### src/rtl/imm_ext_pkg.sv
// Shared constants for the pipelined immediate extender: mode encodings and
// default datapath widths.
package imm_ext_pkg;

  localparam int unsigned SRC_W        = 3;
  localparam int unsigned DATA_W_DEF   = 32;
  localparam int unsigned X_W_DEF      = 24;
  localparam int unsigned BR_SHIFT_DEF = 2;

  localparam logic [SRC_W-1:0] IMM8_U   = 3'b000;
  localparam logic [SRC_W-1:0] IMM12_U  = 3'b001;
  localparam logic [SRC_W-1:0] BRANCH   = 3'b010;
  localparam logic [SRC_W-1:0] ROT_IMM8 = 3'b011;
  localparam logic [SRC_W-1:0] IMM12_S  = 3'b100;

endpackage

### src/rtl/imm_ext_core.sv
// Combinational immediate decode/extension: produces the extended value, the
// shifter carry and the undefined-mode flag from one raw immediate field.
module imm_ext_core
  import imm_ext_pkg::*;
#(
  parameter int unsigned DATA_W   = DATA_W_DEF,
  parameter int unsigned X_W      = X_W_DEF,
  parameter int unsigned BR_SHIFT = BR_SHIFT_DEF
) (
  input  logic [X_W-1:0]    x,
  input  logic [SRC_W-1:0]  src,
  input  logic              carry_in,
  output logic [DATA_W-1:0] y_c,
  output logic              carry_out_c,
  output logic              err_c
);

  logic [DATA_W-1:0] imm8;
  logic [DATA_W-1:0] rot;
  logic [DATA_W-1:0] br;
  logic [4:0]        rot_amt;

  // Rotation is done on a doubled copy so the wrapped bits fall into the low half.
  always_comb begin
    imm8    = DATA_W'(x[7:0]);
    rot_amt = {x[11:8], 1'b0};
    rot     = DATA_W'({imm8, imm8} >> rot_amt);
    br      = DATA_W'({{DATA_W{x[X_W-1]}}, x} << BR_SHIFT);
  end

  always_comb begin
    y_c         = '0;
    carry_out_c = carry_in;
    err_c       = 1'b0;
    case (src)
      IMM8_U:   y_c = imm8;
      IMM12_U:  y_c = DATA_W'(x[11:0]);
      BRANCH:   y_c = br;
      ROT_IMM8: begin
        y_c = rot;
        if (rot_amt != 5'd0) carry_out_c = rot[DATA_W-1];
      end
      IMM12_S:  y_c = {{(DATA_W-12){x[11]}}, x[11:0]};
      default:  err_c = 1'b1;
    endcase
  end

endmodule

### src/rtl/imm_extend_pipe.sv
// Two-stage valid/ready pipeline around imm_ext_core: stage 1 captures the raw
// request, stage 2 registers the extended result with its tag.
module imm_extend_pipe
  import imm_ext_pkg::*;
#(
  parameter int unsigned DATA_W   = DATA_W_DEF,
  parameter int unsigned X_W      = X_W_DEF,
  parameter int unsigned BR_SHIFT = BR_SHIFT_DEF,
  parameter int unsigned TAG_W    = 4
) (
  input  logic              clk,
  input  logic              reset,
  input  logic              in_valid,
  output logic              in_ready,
  input  logic [X_W-1:0]    x,
  input  logic [SRC_W-1:0]  src,
  input  logic              carry_in,
  input  logic [TAG_W-1:0]  tag_in,
  output logic              out_valid,
  input  logic              out_ready,
  output logic [DATA_W-1:0] y,
  output logic              carry_out,
  output logic              err,
  output logic [TAG_W-1:0]  tag_out
);

  logic              s1_valid;
  logic [X_W-1:0]    s1_x;
  logic [SRC_W-1:0]  s1_src;
  logic              s1_carry;
  logic [TAG_W-1:0]  s1_tag;

  logic              s2_ready;
  logic              s1_ready;
  logic [DATA_W-1:0] core_y;
  logic              core_carry;
  logic              core_err;

  // Ready chain: each stage can take data if it is empty or draining this cycle.
  always_comb begin
    s2_ready = !out_valid || out_ready;
    s1_ready = !s1_valid || s2_ready;
    in_ready = s1_ready;
  end

  always_ff @(posedge clk or posedge reset) begin
    if (reset) begin
      s1_valid <= 1'b0;
      s1_x     <= '0;
      s1_src   <= '0;
      s1_carry <= 1'b0;
      s1_tag   <= '0;
    end else if (in_valid && s1_ready) begin
      s1_valid <= 1'b1;
      s1_x     <= x;
      s1_src   <= src;
      s1_carry <= carry_in;
      s1_tag   <= tag_in;
    end else if (s2_ready) begin
      s1_valid <= 1'b0;
    end
  end

  imm_ext_core #(
    .DATA_W   (DATA_W),
    .X_W      (X_W),
    .BR_SHIFT (BR_SHIFT)
  ) u_core (
    .x           (s1_x),
    .src         (s1_src),
    .carry_in    (s1_carry),
    .y_c         (core_y),
    .carry_out_c (core_carry),
    .err_c       (core_err)
  );

  // Output register holds its value while the consumer stalls.
  always_ff @(posedge clk or posedge reset) begin
    if (reset) begin
      out_valid <= 1'b0;
      y         <= '0;
      carry_out <= 1'b0;
      err       <= 1'b0;
      tag_out   <= '0;
    end else if (s1_valid && s2_ready) begin
      out_valid <= 1'b1;
      y         <= core_y;
      carry_out <= core_carry;
      err       <= core_err;
      tag_out   <= s1_tag;
    end else if (out_ready) begin
      out_valid <= 1'b0;
    end
  end

endmodule

### config.mk
export PLATFORM = ihp-sg13g2
export DESIGN_NAME = imm_extend_pipe
export DESIGN_NICKNAME = d
export VERILOG_FILES = /design/src/rtl/imm_ext_pkg.sv /design/src/rtl/imm_ext_core.sv /design/src/rtl/imm_extend_pipe.sv
export SDC_FILE = /design/constraint.sdc
export NUM_CORES = 1
export LEC_CHECK = 0
export BUFFER_PORTS_ARGS = -buffer_cell sg13g2_buf_2
export CORE_MARGIN = 30
export CORE_UTILIZATION = 30
export DETAILED_ROUTE_END_ITERATION = 10
export GPL_TIMING_DRIVEN = 0
export SYNTH_ARGS = -nofsm -noshare
export SYNTH_HDL_FRONTEND = slang
export SYNTH_SLANG_ARGS = --single-unit
### constraint.sdc
create_clock -name clk -period 2.15 [get_ports clk]
set_input_delay 0.215 -clock clk [delete_from_list [all_inputs] [get_ports clk]]
set_output_delay 0.215 -clock clk [all_outputs]
set_load 0.02 [all_outputs]
### ihp-sg13g2_excerpts/config.mk
# Some lines of ihp-sg13g2/config.mk
# A value set with ?= is a default, which the design's own settings replace.
export DONT_USE_CELLS += \
sg13g2_lgcp_1 \
sg13g2_sighold \
sg13g2_slgcp_1 \
sg13g2_dfrbp_2
export IO_PLACER_V ?= Metal2
export IO_PLACER_H ?= Metal3
export CORE_MARGIN ?= 17.5
export PLACE_DENSITY ?= 0.65
export MIN_ROUTING_LAYER    ?= Metal2
export MAX_ROUTING_LAYER    ?= Metal5
### ihp-sg13g2_excerpts/tech.lef
# Some lines of ihp-sg13g2/lef/sg13g2_tech.lef
LAYER Metal1
  TYPE ROUTING ;
  DIRECTION HORIZONTAL ;
  PITCH 0.42 ;
  WIDTH 0.16 ;
END Metal1
LAYER Metal2
  TYPE ROUTING ;
  DIRECTION VERTICAL ;
  PITCH 0.48 ;
  WIDTH 0.20 ;
END Metal2
LAYER Metal3
  TYPE ROUTING ;
  DIRECTION HORIZONTAL ;
  PITCH 0.42 ;
  WIDTH 0.20 ;
END Metal3
LAYER Metal4
  TYPE ROUTING ;
  DIRECTION VERTICAL ;
  PITCH 0.48 ;
  WIDTH 0.20 ;
END Metal4
LAYER Metal5
  TYPE ROUTING ;
  DIRECTION HORIZONTAL ;
  PITCH 0.42 ;
  WIDTH 0.20 ;
END Metal5
# Some lines of ihp-sg13g2/lef/sg13g2_stdcell.lef
SITE CoreSite
  CLASS CORE ;
  SIZE 0.48 BY 3.78 ;
END CoreSite
### ihp-sg13g2_excerpts/setRC.tcl
# Some lines of ihp-sg13g2/setRC.tcl
# Resistance in kohm and capacitance in pF, per um of wire. Final timing uses extracted values instead.
set_layer_rc -layer Metal2 -resistance 2.53519E-03 -capacitance 1.69121E-04
set_layer_rc -layer Metal3 -resistance 1.54329E-03 -capacitance 1.82832E-04
set_layer_rc -layer Metal4 -resistance 6.31424E-04 -capacitance 1.66454E-04
set_layer_rc -layer Metal5 -resistance 6.84051E-04 -capacitance 8.57431E-05
set_wire_rc -signal -resistance 2.07259E-03 -capacitance 1.73072E-04
set_wire_rc -clock -resistance 2.48603E-03 -capacitance 1.44812E-04
### ihp-sg13g2_excerpts/cells.lib
/* Excerpt of the cell library that the flow read, with its values unchanged. Cells: for some kinds
   of gate, the type with the most instances after synthesis of run 1. Some cells of the worst setup
   path after layout of run 1 are included. Delay tables are given for some arcs of that path. Other
   cells, attributes and tables are omitted. */
/* ihp-sg13g2/lib/sg13g2_stdcell_typ_1p20V_25C.lib */
library (sg13g2_stdcell_typ_1p20V_25C) {
  delay_model : table_lookup;
  capacitive_load_unit (1,pf);
  leakage_power_unit : "1pW";
  time_unit : "1ns";
  voltage_unit : "1V";
  nom_temperature : 25;
  nom_voltage : 1.2;
  operating_conditions (sg13g2_stdcell_typ_1p20V_25C) {
    process : 1;
    temperature : 25;
    voltage : 1.2;
  }
  lu_table_template (TIMING_DELAY_7x7ds1) {
    variable_1 : input_net_transition;
    variable_2 : total_output_net_capacitance;
  }
  cell (sg13g2_a22oi_1) {
    area : 10.8486;
    cell_leakage_power : 138.865;
    pin (Y) {
      direction : "output";
      function : "!((A1*A2)+(B1*B2))";
    }
    pin (A1) {
      direction : "input";
      capacitance : 0.00310361;
      rise_capacitance : 0.00308057;
      fall_capacitance : 0.00312665;
    }
    pin (A2) {
      direction : "input";
      capacitance : 0.00309569;
      rise_capacitance : 0.00314706;
      fall_capacitance : 0.00304433;
    }
    pin (B1) {
      direction : "input";
      capacitance : 0.00303787;
      rise_capacitance : 0.00317505;
      fall_capacitance : 0.0029007;
    }
    pin (B2) {
      direction : "input";
      capacitance : 0.00301539;
      rise_capacitance : 0.00307879;
      fall_capacitance : 0.002952;
    }
  }
  cell (sg13g2_buf_8) {
    area : 23.5872;
    pin (X) {
      direction : "output";
      function : "A";
      timing () {
        related_pin : "A";
        timing_sense : positive_unate;
        timing_type : combinational;
        cell_rise (TIMING_DELAY_7x7ds1) {
          index_1 ("0.0186, 0.0966, 0.174, 0.3294, 0.6408, 1.263, 2.5074");
          index_2 ("0.001, 0.1872, 0.312, 0.5184, 0.864, 1.44, 2.4");
          values ( \
            "0.0558704, 0.128711, 0.172578, 0.244419, 0.365035, 0.565099, 0.898737", \
            "0.0936785, 0.167695, 0.211413, 0.283443, 0.403843, 0.604508, 0.938082", \
            "0.118276, 0.194256, 0.23788, 0.309986, 0.430223, 0.630608, 0.964049", \
            "0.153844, 0.234287, 0.277558, 0.348997, 0.468887, 0.668695, 1.00243", \
            "0.202884, 0.292883, 0.335451, 0.406911, 0.526009, 0.725633, 1.05896", \
            "0.269509, 0.377137, 0.419155, 0.489546, 0.608051, 0.806617, 1.13888", \
            "0.359444, 0.487487, 0.536873, 0.606497, 0.725066, 0.923544, 1.25452" \
          );
        }
      }
    }
    pin (A) {
      direction : "input";
      capacitance : 0.00856578;
      rise_capacitance : 0.00870885;
      fall_capacitance : 0.00842272;
    }
  }
  cell (sg13g2_dfrbpq_1) {
    area : 48.9888;
    cell_leakage_power : 510.516;
    pin (Q) {
      direction : "output";
      function : "IQ";
      timing () {
        related_pin : "CLK";
        timing_sense : non_unate;
        timing_type : rising_edge;
        cell_rise (TIMING_DELAY_7x7ds1) {
          index_1 ("0.0186, 0.0966, 0.174, 0.3294, 0.6408, 1.263, 2.5074");
          index_2 ("0.001, 0.0234, 0.039, 0.0648, 0.108, 0.18, 0.3");
          values ( \
            "0.156312, 0.221556, 0.264872, 0.336742, 0.456284, 0.655461, 0.98727", \
            "0.193883, 0.259702, 0.303134, 0.374646, 0.494267, 0.693571, 1.02603", \
            "0.219552, 0.28525, 0.328671, 0.400172, 0.519756, 0.718981, 1.05283", \
            "0.258003, 0.323679, 0.367198, 0.438686, 0.558207, 0.75734, 1.0894", \
            "0.313349, 0.378983, 0.422406, 0.494019, 0.613563, 0.812697, 1.14462", \
            "0.389671, 0.455303, 0.498808, 0.570266, 0.689911, 0.889149, 1.22102", \
            "0.492522, 0.55849, 0.601935, 0.673454, 0.793027, 0.992345, 1.32417" \
          );
        }
      }
    }
    pin (CLK) {
      direction : "input";
      capacitance : 0.00276968;
      rise_capacitance : 0.00296935;
      fall_capacitance : 0.00253673;
    }
    pin (D) {
      direction : "input";
      capacitance : 0.00141962;
      rise_capacitance : 0.00140953;
      fall_capacitance : 0.00142972;
    }
    pin (RESET_B) {
      direction : "input";
      capacitance : 0.00508666;
      rise_capacitance : 0.00509659;
      fall_capacitance : 0.00507838;
    }
    ff (IQ,IQN) {
      clear : "RESET_B'";
      clocked_on : "CLK";
      next_state : "D";
    }
  }
  cell (sg13g2_inv_1) {
    area : 5.4432;
    cell_leakage_power : 63.0032;
    pin (Y) {
      direction : "output";
      function : "!(A)";
    }
    pin (A) {
      direction : "input";
      capacitance : 0.00286745;
      rise_capacitance : 0.0029192;
      fall_capacitance : 0.00281571;
    }
  }
  cell (sg13g2_mux2_1) {
    area : 18.144;
    cell_leakage_power : 246.339;
    pin (X) {
      direction : "output";
      function : "(!S*A0)+(S*A1)";
    }
    pin (A0) {
      direction : "input";
      capacitance : 0.00278055;
      rise_capacitance : 0.00282301;
      fall_capacitance : 0.00273808;
    }
    pin (A1) {
      direction : "input";
      capacitance : 0.00288461;
      rise_capacitance : 0.0029269;
      fall_capacitance : 0.00284232;
    }
    pin (S) {
      direction : "input";
      capacitance : 0.00505031;
      rise_capacitance : 0.00509659;
      fall_capacitance : 0.00500403;
    }
  }
  cell (sg13g2_nand2_1) {
    area : 7.2576;
    cell_leakage_power : 81.2456;
    pin (Y) {
      direction : "output";
      function : "!(A*B)";
    }
    pin (A) {
      direction : "input";
      capacitance : 0.00288593;
      rise_capacitance : 0.00292764;
      fall_capacitance : 0.00284422;
    }
    pin (B) {
      direction : "input";
      capacitance : 0.00297812;
      rise_capacitance : 0.00309603;
      fall_capacitance : 0.0028602;
    }
  }
  cell (sg13g2_nor2b_2) {
    area : 12.7008;
    pin (Y) {
      direction : "output";
      function : "!(A+!B_N)";
      timing () {
        related_pin : "B_N";
        timing_sense : positive_unate;
        timing_type : combinational;
        cell_rise (TIMING_DELAY_7x7ds1) {
          index_1 ("0.0186, 0.0966, 0.174, 0.3294, 0.6408, 1.263, 2.5074");
          index_2 ("0.001, 0.0468, 0.078, 0.1296, 0.216, 0.36, 0.6");
          values ( \
            "0.0785573, 0.213982, 0.30378, 0.452294, 0.700361, 1.11411, 1.80351", \
            "0.116584, 0.252127, 0.34221, 0.490906, 0.739416, 1.15316, 1.84362", \
            "0.14183, 0.278166, 0.368214, 0.51686, 0.765546, 1.17908, 1.86885", \
            "0.178896, 0.316831, 0.406917, 0.555457, 0.803968, 1.21797, 1.90772", \
            "0.230183, 0.372619, 0.462722, 0.611102, 0.859727, 1.27363, 1.96328", \
            "0.299348, 0.451771, 0.541562, 0.690273, 0.938432, 1.35275, 2.04218", \
            "0.39223, 0.563752, 0.653312, 0.801278, 1.05065, 1.46385, 2.15312" \
          );
        }
      }
    }
    pin (A) {
      direction : "input";
      capacitance : 0.00567165;
      rise_capacitance : 0.00582798;
      fall_capacitance : 0.00551533;
    }
    pin (B_N) {
      direction : "input";
      capacitance : 0.00268047;
      rise_capacitance : 0.00272502;
      fall_capacitance : 0.00263592;
    }
  }
}
=== The excerpt's cells in the synthesized netlist of run 1 ===
{| class="wikitable"
|+ Cells by type
! cell type !! count !! area (um^2)
|-
| dfrbpq_1 || 72 || 3527.2
|-
| mux2_1 || 49 || 889.1
|-
| a22oi_1 || 45 || 488.2
|-
| inv_1 || 35 || 190.5
|-
| nand2_1 || 17 || 123.4
|-
| buf_8 || 4 || 94.3
|-
| nor2b_2 || 4 || 50.8
|-
| other types (21) || 119 || 1315.4
|-
| total || 345 || 6678.9
|}

=== Cell delays on the worst setup path of the routed design of run 1 ===
Loads are pin plus wire capacitance. Wire resistance can move a delay away from a plain table lookup.

* Kind: flip-flop to flip-flop
* Clock arrival at the launching flip-flop: 0.2944 ns

{| class="wikitable"
|+ Arc by arc
! cell type !! pins !! edge in and out !! input wire delay (ns) !! input slew (ns) !! load capacitance (pF) !! arc delay (ns) !! arrival at the output (ns)
|-
| dfrbpq_1 || CLK to Q || rise to rise || 0.0000 || 0.0266 || 0.0183 || 0.2105 || 0.5049
|-
| buf_16 || A to X || rise to rise || 0.0001 || 0.0819 || 0.0152 || 0.0894 || 0.5944
|-
| buf_1 || A to X || rise to rise || 0.0001 || 0.0209 || 0.0406 || 0.1637 || 0.7582
|-
| nor2b_2 || B_N to Y || rise to rise || 0.0010 || 0.1705 || 0.0367 || 0.2465 || 1.0057
|-
| and2_1 || B to X || rise to rise || 0.0007 || 0.1670 || 0.0096 || 0.1481 || 1.1545
|-
| buf_8 || A to X || rise to rise || 0.0001 || 0.0529 || 0.0530 || 0.0925 || 1.2470
|-
| buf_16 || A to X || rise to rise || 0.0015 || 0.0396 || 0.0205 || 0.0699 || 1.3184
|-
| buf_1 || A to X || rise to rise || 0.0002 || 0.0200 || 0.0405 || 0.1635 || 1.4821
|-
| a221oi_1 || A2 to Y || rise to fall || 0.0006 || 0.1702 || 0.0090 || 0.1512 || 1.6339
|-
| a22oi_1 || B2 to Y || fall to rise || 0.0001 || 0.1149 || 0.0052 || 0.1080 || 1.7421
|}

* Arrival: 1.7421 ns
* Required time: 2.3180 ns
* Slack: 0.5759 ns

==> impl_metrics.tcl, run 1 <==
set metrics [dict create \
    synth_top_cell_by_area "dfrbpq_1" \
    path_clk_slew_ns 0.03 \
    arrival_ns 1.74 \
    syn_avg_cell_area_um2 19.4 \
    rsz0062_at_grt "no" \
    power_leakage_nw 902 \
    h-tree-depth 4 \
    core_area_um2 21900 \
    ys_seq_elements 72 \
    ys_dominant_reg_cell "dfrbpq_1" \
    antenna_found_initial 0 \
    holdPathEnd "s1_valid" \
    numPortBuffers 75 \
    grt_overflow_total 0 \
    insertion_delay_ns 0.30 \
    io-pin-count 76 \
    reg2reg_slack_ns 0.58 \
    ant_nets 0 \
    dieArea_um2 43800 \
    wirelength_um 17300 \
    tap_cells 0 \
    fp-row-count 39 \
    p_per_area_nw_per_um2 557 \
    cts_hold_buf 0 \
    synth_top_area_share 0.528 \
    failed_checks "max-fanout violations" \
    gp_congestion 0.521 \
    drc 0 \
    fin_crit_sh 0.732 \
    drv_slew 0 \
    syn-cell-area_um2 6680 \
    grt_pass1_wl_um 25300 \
    layout-drive-gt1-share 0.255 \
    layout.nets 509 \
    min_from "in_valid" \
    tns_ns 0 \
    yosysSeqAreaShare 0.528 \
    die_y_um 209 \
    synth_fp_nets 381 \
    crit_fanout 8 \
    grt_pass1_vias 3355 \
    fin_skew_ns 0.0171 \
    area_delta_synth_final_pct 25.7 \
    status "complete, but fails checks" \
    dp_hpwl_um 13900 \
    crit_start "s1_src[1]" \
    cts_root_buf "buf_8" \
    worstSetupPathType "reg2reg" \
    synth_area_leaders "dfrbpq_1 53%, mux2_1 13%, a22oi_1 7.3%" \
    required_ns 2.32 \
    slew-limit-headroom 0.870 \
    synthCells 345 \
    min_period_ns 1.57 \
    wire_per_inst_um 36.2 \
    rr_startpoint "s1_src[1]" \
    synth_warnings 1 \
    crit_path_start_kind "register" \
    setup_viol_count_final 0 \
    r2r_cells 9 \
    synth.distinct_cells 28 \
    die_x_um 209 \
    cts_buffers 17 \
    rr_endpoint "y[12]" \
    dr_wl_metal4_um 722 \
    cts_sinks 72 \
    clockBufferDepth 2 \
    start_util 0.305 \
    max-cap-violations 0 \
    postCtsSetupBuffers 0 \
    ir_drop_v 0.0131 \
    vias 3175 \
    drt_pass1_iterations 5 \
    antenna_cells 0 \
    hold_violations 0 \
    worstMarginPinSlew_ns 0.327 \
    hp-class "in2reg" \
    fin_util 0.383 \
    grt_max_degree 17 \
    routed-wl-metal3_um 8000 \
    cts_resized 0 \
    cp-end-kind "register" \
    fmax_ghz 0.635 \
    grt.total_usage 0.0531 \
    metal2_length_um 8560 \
    via_per_inst 6.63 \
    fanout_violations 1 \
    hold_path_depth 2 \
    power_mw 4.68 \
    drt_iter0_drc 236 \
    cts_tree "built" \
]
==> area by class of cell <==
| cell class | count | area [um^2] |
|---|---|---|
| Timing Repair Buffer | 109 | 927 |
| Clock buffer | 17 | 749 |
| Fill cell | 1381 | 13500 |
| Buffer | 21 | 321 |
| Clock inverter | 8 | 43.5 |
| Sequential cell | 72 | 3530 |
| Multi-Input combinational cell | 217 | 2640 |
| Inverter | 35 | 191 |
==> critical path, stage by stage (launching register included) <==
cell	delay, ns
dfrbpq_1	0.21
buf_16	0.09
buf_1	0.16
nor2b_2	0.25
and2_1	0.15
buf_8	0.09
buf_16	0.07
buf_1	0.16
a221oi_1	0.15
a22oi_1	0.11
==> synth_stat cells, types with 2 or more instances <==
cell / count
or3_1: 2
nor2b_1: 5
nand2_1: 17
a221oi_1: 17
buf_1: 3
buf_2: 11
a21oi_1: 12
buf_16: 2
nor2_1: 9
nor3_2: 3
o21ai_1: 9
nand2b_1: 13
buf_8: 4
mux2_1: 49
nand3b_1: 5
inv_1: 35
a22oi_1: 45
a21o_1: 6
nor2_2: 3
and2_1: 10
nor2b_2: 4
dfrbpq_1: 72
nand3_1: 4
==> flip-flops by register name, summed over array words and instances, names as in the netlist <==
register	cells
s1_src	3
tag_out	4
s1_valid	1
s1_carry	1
carry_out	1
s1_tag	4
out_valid	1
s1_x	24
y	32
err	1
==> metal layers <==
| metal | vias to the layer above | share of wire | GRT usage |
|---|---|---|---|
| Metal5 | - | 0.0037 | 0.000704 |
| Metal1 | 1564 | - | - |
| Metal2 | 1488 | 0.49 | 0.127 |
| Metal3 | 121 | 0.46 | 0.0871 |
| Metal4 | 2 | 0.042 | 0.00128 |
==> layout by cell type (no fill, tap or decap), types with 5 or more instances in the layout <==
cell type,n
and2_1,10
nand2b_1,13
nor2b_1,5
nor2_1,9
buf_1,37
mux2_1,49
a221oi_1,17
inv_1,43
nand2_1,17
dfrbpq_1,72
a22oi_1,45
buf_8,5
buf_16,18
o21ai_1,9
a21o_1,6
a21oi_1,12
nand3b_1,5
buf_2,86
==> worst max-delay path by stage <==
| stage | to | slack (ns) |
|---|---|---|
| after CTS | y[12] | 0.55 |
| final | y[12] | 0.58 |
| after detailed placement | y[18] | 0.59 |
| after floorplan | carry_out | 0.47 |
| after global routing | y[2] | 0.46 |
| after global placement | s1_x[14] | -0.02 |
==> cell families after synthesis <==
group | Yosys count | synth area share
AOI/OAI and AO/OA | 89 | 0.150
and+or+nand+nor | 79 | 0.112
DFF | 72 | 0.528
buffers and inverters | 56 | 0.0766
muxes | 49 | 0.133
==> metrics by stage <==
stage | cells | cell area, um^2 | hold WS (ns) | worst slack (ns)
6_report | 479 | 8400 | 0.0878 | 0.576
3_5_place_dp | 454 | 7610 | 0.281 | 0.591
5_1_grt | 479 | 8400 | 0.0507 | 0.463
2_1_floorplan | 345 | 6680 | 0.283 | 0.473
4_1_cts | 479 | 8400 | 0.0634 | 0.547
3_3_place_gp | 420 | 7360 | 0.277 | -0.0233
==> power breakdown <==
part | switching, mW | internal, mW
clock | 0.472 | 1.12
combinational | 0.477 | 0.389
sequential | 0.110 | 2.10
total | 1.06 | 3.62
(Power assumes the default switching activity.)
==> run 2: changes to the inputs <==
--- a/config.mk
+++ b/config.mk
@@ -5,6 +5,7 @@
 export SDC_FILE = /design/constraint.sdc
 export NUM_CORES = 1
 export LEC_CHECK = 0
+export ABC_AREA = 1
 export BUFFER_PORTS_ARGS = -buffer_cell sg13g2_buf_2
 export CORE_MARGIN = 30
 export CORE_UTILIZATION = 30
==> constraint.sdc (replaced) <==
create_clock -name clk -period 1.6 [get_ports clk]
set_input_delay 0.16 -clock clk [delete_from_list [all_inputs] [get_ports clk]]
set_output_delay 0.16 -clock clk [all_outputs]
set_load 0.02 [all_outputs]
==> run 2 against run 1 <==
The run still ends with max-fanout violations unresolved. Core utilization fell by 0.068 points. Register-to-register slack got worse by 0.47 ns. Largest cell class unchanged. Largest power group unchanged. Power rose by 42%. Highest routed layer unchanged.
==> impl_metrics.tcl, run 2 <==
set metrics [dict create \
    status "complete, but fails checks" \
    failed_checks "max-fanout violations" \
    grt_max_degree 17 \
    drt_iter0_drc 201 \
    gp_congestion 0.531 \
    core_area_um2 21800 \
    grt_overflow_total 0 \
    ys_seq_elements 72 \
    ant_nets 0 \
    slew-limit-headroom 0.847 \
    worstSetupPathType "reg2reg" \
    p_comb_frac 0.202 \
    cp-end-kind "register" \
    drc 0 \
    p_sw_mw 1.63 \
    worstMarginPinSlew_ns 0.383 \
    postCtsSetupBuffers 0 \
    pwr-share-clk 0.322 \
    rsz0062_at_grt "no" \
    path_clk_slew_ns 0.03 \
    antenna_cells 0 \
    grt.total_usage 0.0553 \
    fin_skew_ns 0.00684 \
    setup_ws_ns 0.106 \
    min_period_ns 1.49 \
    cts_resized 0 \
    p_per_area_nw_per_um2 794 \
    required_ns 1.77 \
    crit_fanout 8 \
    cts_hold_buf 0 \
    layout-drive-gt1-share 0.213 \
    hold_violations 0 \
    max-cap-violations 0 \
    dieArea_um2 43400 \
    grt_pass1_vias 3664 \
    power_mw 6.62 \
    antenna_found_initial 0 \
    dpl_worst_slack_ns 0.120 \
    reg_top3 "y (32), s1_x (24)" \
    largest_register_ffs 32 \
    h-tree-depth 4 \
    power_leakage_nw 890 \
    drt_pass1_iterations 4 \
    cts_buffers 17 \
    synth_commonest_cells "72 x dfrbpq_1, 66 x nand2_1, 56 x a21oi_1, 56 x nor2_1, 41 x nand3_1" \
    via_per_inst 6.27 \
    wire_per_inst_um 31.5 \
    area_delta_synth_final_pct 26.2 \
    fanout_violations 1 \
    grt_pass1_wl_um 25700 \
    synth_area_leaders "dfrbpq_1 53%, a21oi_1 7.7%, nand2_1 7.3%" \
    sequentialPowerShare 0.476 \
    insertion_delay_ns 0.30 \
    arrival_ns 1.66 \
    swShare 0.246 \
    timing.hold.ws_ns 0.0411 \
    final_common_cell "buf_2" \
    syn-cell-area_um2 6600 \
    fmax_ghz 0.669 \
    ys_dominant_reg_cell "dfrbpq_1" \
    synthCells 415 \
    vias 3446 \
    syn_avg_cell_area_um2 15.9 \
    die_y_um 208 \
    layout_common_cells "86 x buf_2, 72 x dfrbpq_1, 66 x nand2_1" \
    layout.nets 580 \
    numPortBuffers 75 \
    cts_sinks 72 \
    synth_warnings 1 \
    drv_slew 0 \
    p_int_mw 4.99 \
    fp-row-count 39 \
    yosysMostFrequentCell "dfrbpq_1" \
    cts_root_buf "buf_8" \
    registers.top_by_ff_count "y" \
    synth_fp_nets 451 \
    wirelength_um 17300 \
    setup_viol_count_final 0 \
    synth.distinct_cells 23 \
    yosysSeqAreaShare 0.534 \
    cts_tree "built" \
    die_x_um 208 \
    ir_drop_v 0.0154 \
    synth_top_cell_by_area "dfrbpq_1" \
    hp-class "in2reg" \
    dp_hpwl_um 14100 \
    io-pin-count 76 \
    clockBufferDepth 2 \
    crit_path_start_kind "register" \
    start_util 0.303 \
    synth_top_area_share 0.534 \
    tns_ns 0 \
    tap_cells 0 \
    fin_crit_sh 0.934 \
]
==> run 2: cell types whose count changed in the layout (fill, tap and decap cells not counted), moves of 28 or more <==
cell / previous run / this run
nand2_1: 17 / 66
nor2_1: 9 / 56
a21oi_1: 12 / 56
a22oi_1: 45 / 4
nand3_1: 4 / 41
mux2_1: 49 / 21
==> run 2: cells by family (layout without fill, tap and decap cells) <==
group,after synthesis,in the layout,synth area share
AND/OR/NAND/NOR,194,194,0.236
AO/OA/AOI/OAI,78,78,0.111
flip-flops,72,72,0.534
buffers and inverters,50,185,0.0610
multiplexers,21,21,0.0577
==> run 2: path summary, 6_finish.rpt <==
path / from / end / slack, ns / cells past startpoint
hold / removal: src[0] / s1_src[0] / 0.04 / 3
hold reg to reg: tag_out[1] / tag_out[1] / 0.29 / 2
max in group asynchronous: reset / tag_out[0] / 0.53 / 6
setup reg to reg: s1_src[2] / y[18] / 0.11 / 9
setup / recovery: s1_src[2] / y[18] / 0.11 / 9
min in group asynchronous: reset / carry_out / 0.44 / 4
==> run 2: worst max-delay path, cell delays in order, from the launching register on <==
cell,delay [ns]
dfrbpq_1,0.18
buf_8,0.07
buf_1,0.13
nor2_2,0.09
nand3_1,0.28
inv_4,0.12
buf_8,0.10
buf_1,0.19
nand3_1,0.12
a22oi_1,0.09
==> run 2: power by group through the flow <==
| stage | registers (mW) | clock network [mW] | logic (mW) |
|---|---|---|---|
| 2_1_floorplan | 3.32 | 0 | 0.584 |
| 3_3_place_gp | 3.17 | 0 | 1.29 |
| 3_5_place_dp | 3.17 | 0 | 1.35 |
| 4_1_cts | 3.16 | 2.17 | 1.36 |
| 5_1_grt | 3.19 | 2.25 | 1.48 |
| 6_report | 3.15 | 2.13 | 1.33 |
==> run 2: through the flow <==
| step | instance area (um^2) | utilization | instances |
|---|---|---|---|
| 3_5_place_dp | 7540 | 0.346 | 525 |
| 5_1_grt | 8330 | 0.382 | 550 |
| 3_3_place_gp | 7280 | 0.334 | 490 |
| 4_1_cts | 8330 | 0.382 | 550 |
| 2_1_floorplan | 6600 | - | 415 |
| 6_report | 8330 | 0.382 | 550 |
==> run 2: final cells by class <==
type	count	area, um^2
timing repair buffer	110	934
inverter	24	149
fill	1388	13500
clock inverter	8	43.5
buffer	26	256
clock buffer	17	749
sequential	72	3530
multi-input combinational	293	2670
==> run 2: per-layer routing <==
metal	global-route usage	up-vias	wire, um
Metal1	-	1727	-
Metal2	0.136	1581	8690
Metal3	0.0894	125	7730
Metal4	0.000619	13	753
Metal5	0.000489	-	126
==> run 3: changes to the inputs <==
--- a/config.mk
+++ b/config.mk
@@ -10,7 +10,6 @@
 export CORE_MARGIN = 30
 export CORE_UTILIZATION = 30
 export DETAILED_ROUTE_END_ITERATION = 10
-export GPL_TIMING_DRIVEN = 0
 export SYNTH_ARGS = -nofsm -noshare
 export SYNTH_HDL_FRONTEND = slang
 export SYNTH_SLANG_ARGS = --single-unit
==> constraint.sdc (replaced) <==
create_clock -name clk -period 1.6 [get_ports clk]
set_input_delay 0.24 -clock clk [delete_from_list [all_inputs] [get_ports clk]]
set_output_delay 0.24 -clock clk [all_outputs]
set_load 0.02 [all_outputs]
==> run 3 against run 2 <==
First-iteration DRC count decreased by 5.0%. Via count fell by 4.8%. Clock-buffer cell count did not move. The run still ends with max-fanout violations unresolved. Core utilization is 0.43 points lower. Highest routed layer is now Metal4. Routed wire length decreased by 9.6%. Largest cell class unchanged. Worst setup slack better by 0.23 ns.
==> impl_metrics.tcl, run 3 (synthesis results as in run 2) <==
set metrics [dict create \
    grt_pass1_wl_um 23700 \
    min_from "tag_in[0]" \
    fin_crit_sh 0.789 \
    reg2reg_slack_ns 0.34 \
    hold_path_depth 3 \
    cts_root_buf "buf_8" \
    final_common_cell "buf_2" \
    drt_iter0_drc 191 \
    dieArea_um2 43400 \
    failed_checks "max-fanout violations" \
    postCtsSetupBuffers 0 \
    slew-limit-headroom 0.845 \
    hold_violations 0 \
    ir_drop_v 0.0114 \
    antenna_cells 0 \
    core_area_um2 21800 \
    layout-drive-gt1-share 0.197 \
    status "complete, but fails checks" \
    grt_max_degree 17 \
    h-tree-depth 4 \
    cts_tree "built" \
    power_leakage_nw 895 \
    tns_ns 0 \
    die_y_um 208 \
    dp_hpwl_um 12900 \
    grt_overflow_total 0 \
    cts_hold_buf 0 \
    via_per_inst 6.04 \
    rsz0062_at_grt "no" \
    largest_register_ffs 32 \
    required_ns 1.77 \
    area_delta_synth_final_pct 24.8 \
    crit_fanout 7 \
    holdPathEnd "s1_tag[0]" \
    drv_slew 0 \
    rr_startpoint "s1_x[8]" \
    io-pin-count 76 \
    reg_top3 "y (32), s1_x (24)" \
    registers.top_by_ff_count "y" \
    hp-class "in2reg" \
    crit_start "s1_x[8]" \
    r2r_cells 7 \
    layout.nets 573 \
    cts_resized 0 \
    p_per_area_nw_per_um2 794 \
    drc 0 \
    tap_cells 0 \
    start_util 0.303 \
    die_x_um 208 \
    worstMarginPinSlew_ns 0.388 \
    vias 3279 \
    drt_pass1_iterations 4 \
    timing.hold.ws_ns 0.125 \
    numPortBuffers 75 \
    wirelength_um 15600 \
    fmax_ghz 0.792 \
    dr_wl_metal4_um 504 \
    setup_viol_count_final 0 \
    path_clk_slew_ns 0.03 \
    layout_common_cells "79 x buf_2, 72 x dfrbpq_1, 66 x nand2_1" \
    ant_nets 0 \
    fin_skew_ns 0.00843 \
    cp-end-kind "register" \
    rr_endpoint "y[17]" \
    max-cap-violations 0 \
    gp_congestion 0.511 \
    fanout_violations 1 \
    fp-row-count 39 \
    antenna_found_initial 0 \
    crit_path_start_kind "register" \
    routed-wl-metal3_um 7100 \
    wire_per_inst_um 28.8 \
    worstSetupPathType "reg2reg" \
    metal2_length_um 8050 \
    cts_sinks 72 \
    insertion_delay_ns 0.30 \
    cts_buffers 17 \
    arrival_ns 1.43 \
    grt_pass1_vias 3451 \
    clockBufferDepth 2 \
    grt.total_usage 0.0502 \
    min_period_ns 1.26 \
]
==> run 3: cell types whose count changed in the layout (fill, tap and decap cells not counted), sizes merged <==
cell,change
buf,-7
==> run 3: cell type report <==
cell class / count / area [um^2]
Fill cell: 1395 / 13600
Clock buffer: 17 / 749
Timing Repair Buffer: 129 / 1100
Sequential cell: 72 / 3530
Multi-Input combinational cell: 293 / 2670
Inverter: 24 / 149
Clock inverter: 8 / 43.5
==> run 3: per-stage QoR <==
| stage | setup slack, ns | power, mW | util | cell area (um^2) | cells |
|---|---|---|---|---|---|
| after floorplan | 0.480 | 3.91 | - | 6600 | 415 |
| after global placement | 0.339 | 4.46 | 0.342 | 7440 | 518 |
| after detailed placement | 0.330 | 4.48 | 0.342 | 7440 | 518 |
| after CTS | 0.350 | 6.63 | 0.378 | 8240 | 543 |
| after global routing | 0.233 | 6.85 | 0.378 | 8240 | 543 |
| final | 0.337 | 6.54 | 0.378 | 8240 | 543 |
==> run 3: critical path, cell delays in order, from the launching register on <==
cell      delay, ns
dfrbpq_1       0.23
inv_1          0.14
buf_1          0.19
nand2_1        0.09
nand2_1        0.10
mux2_1         0.18
nand3_1        0.12
a21oi_1        0.09
==> run 3: worst max path at each step <==
stage	end	slack (ns)	cells after the start
after floorplan	s1_x[6]	0.48	6
after global placement	s1_x[13]	0.34	7
after detailed placement	s1_x[13]	0.33	7
after CTS	y[9]	0.35	7
after global routing	y[9]	0.23	7
final	y[17]	0.34	7
==> run 3: per-layer routing <==
metal,part of all wire,GRT usage
Metal5,0,0
Metal3,0.45,0.0825
Metal2,0.51,0.122
Metal4,0.032,0
==> run 3: power breakdown <==
part	internal, mW	switching, mW	total, mW
clock network	1.51	0.605	2.11
registers	2.99	0.184	3.17
logic	0.468	0.783	1.25
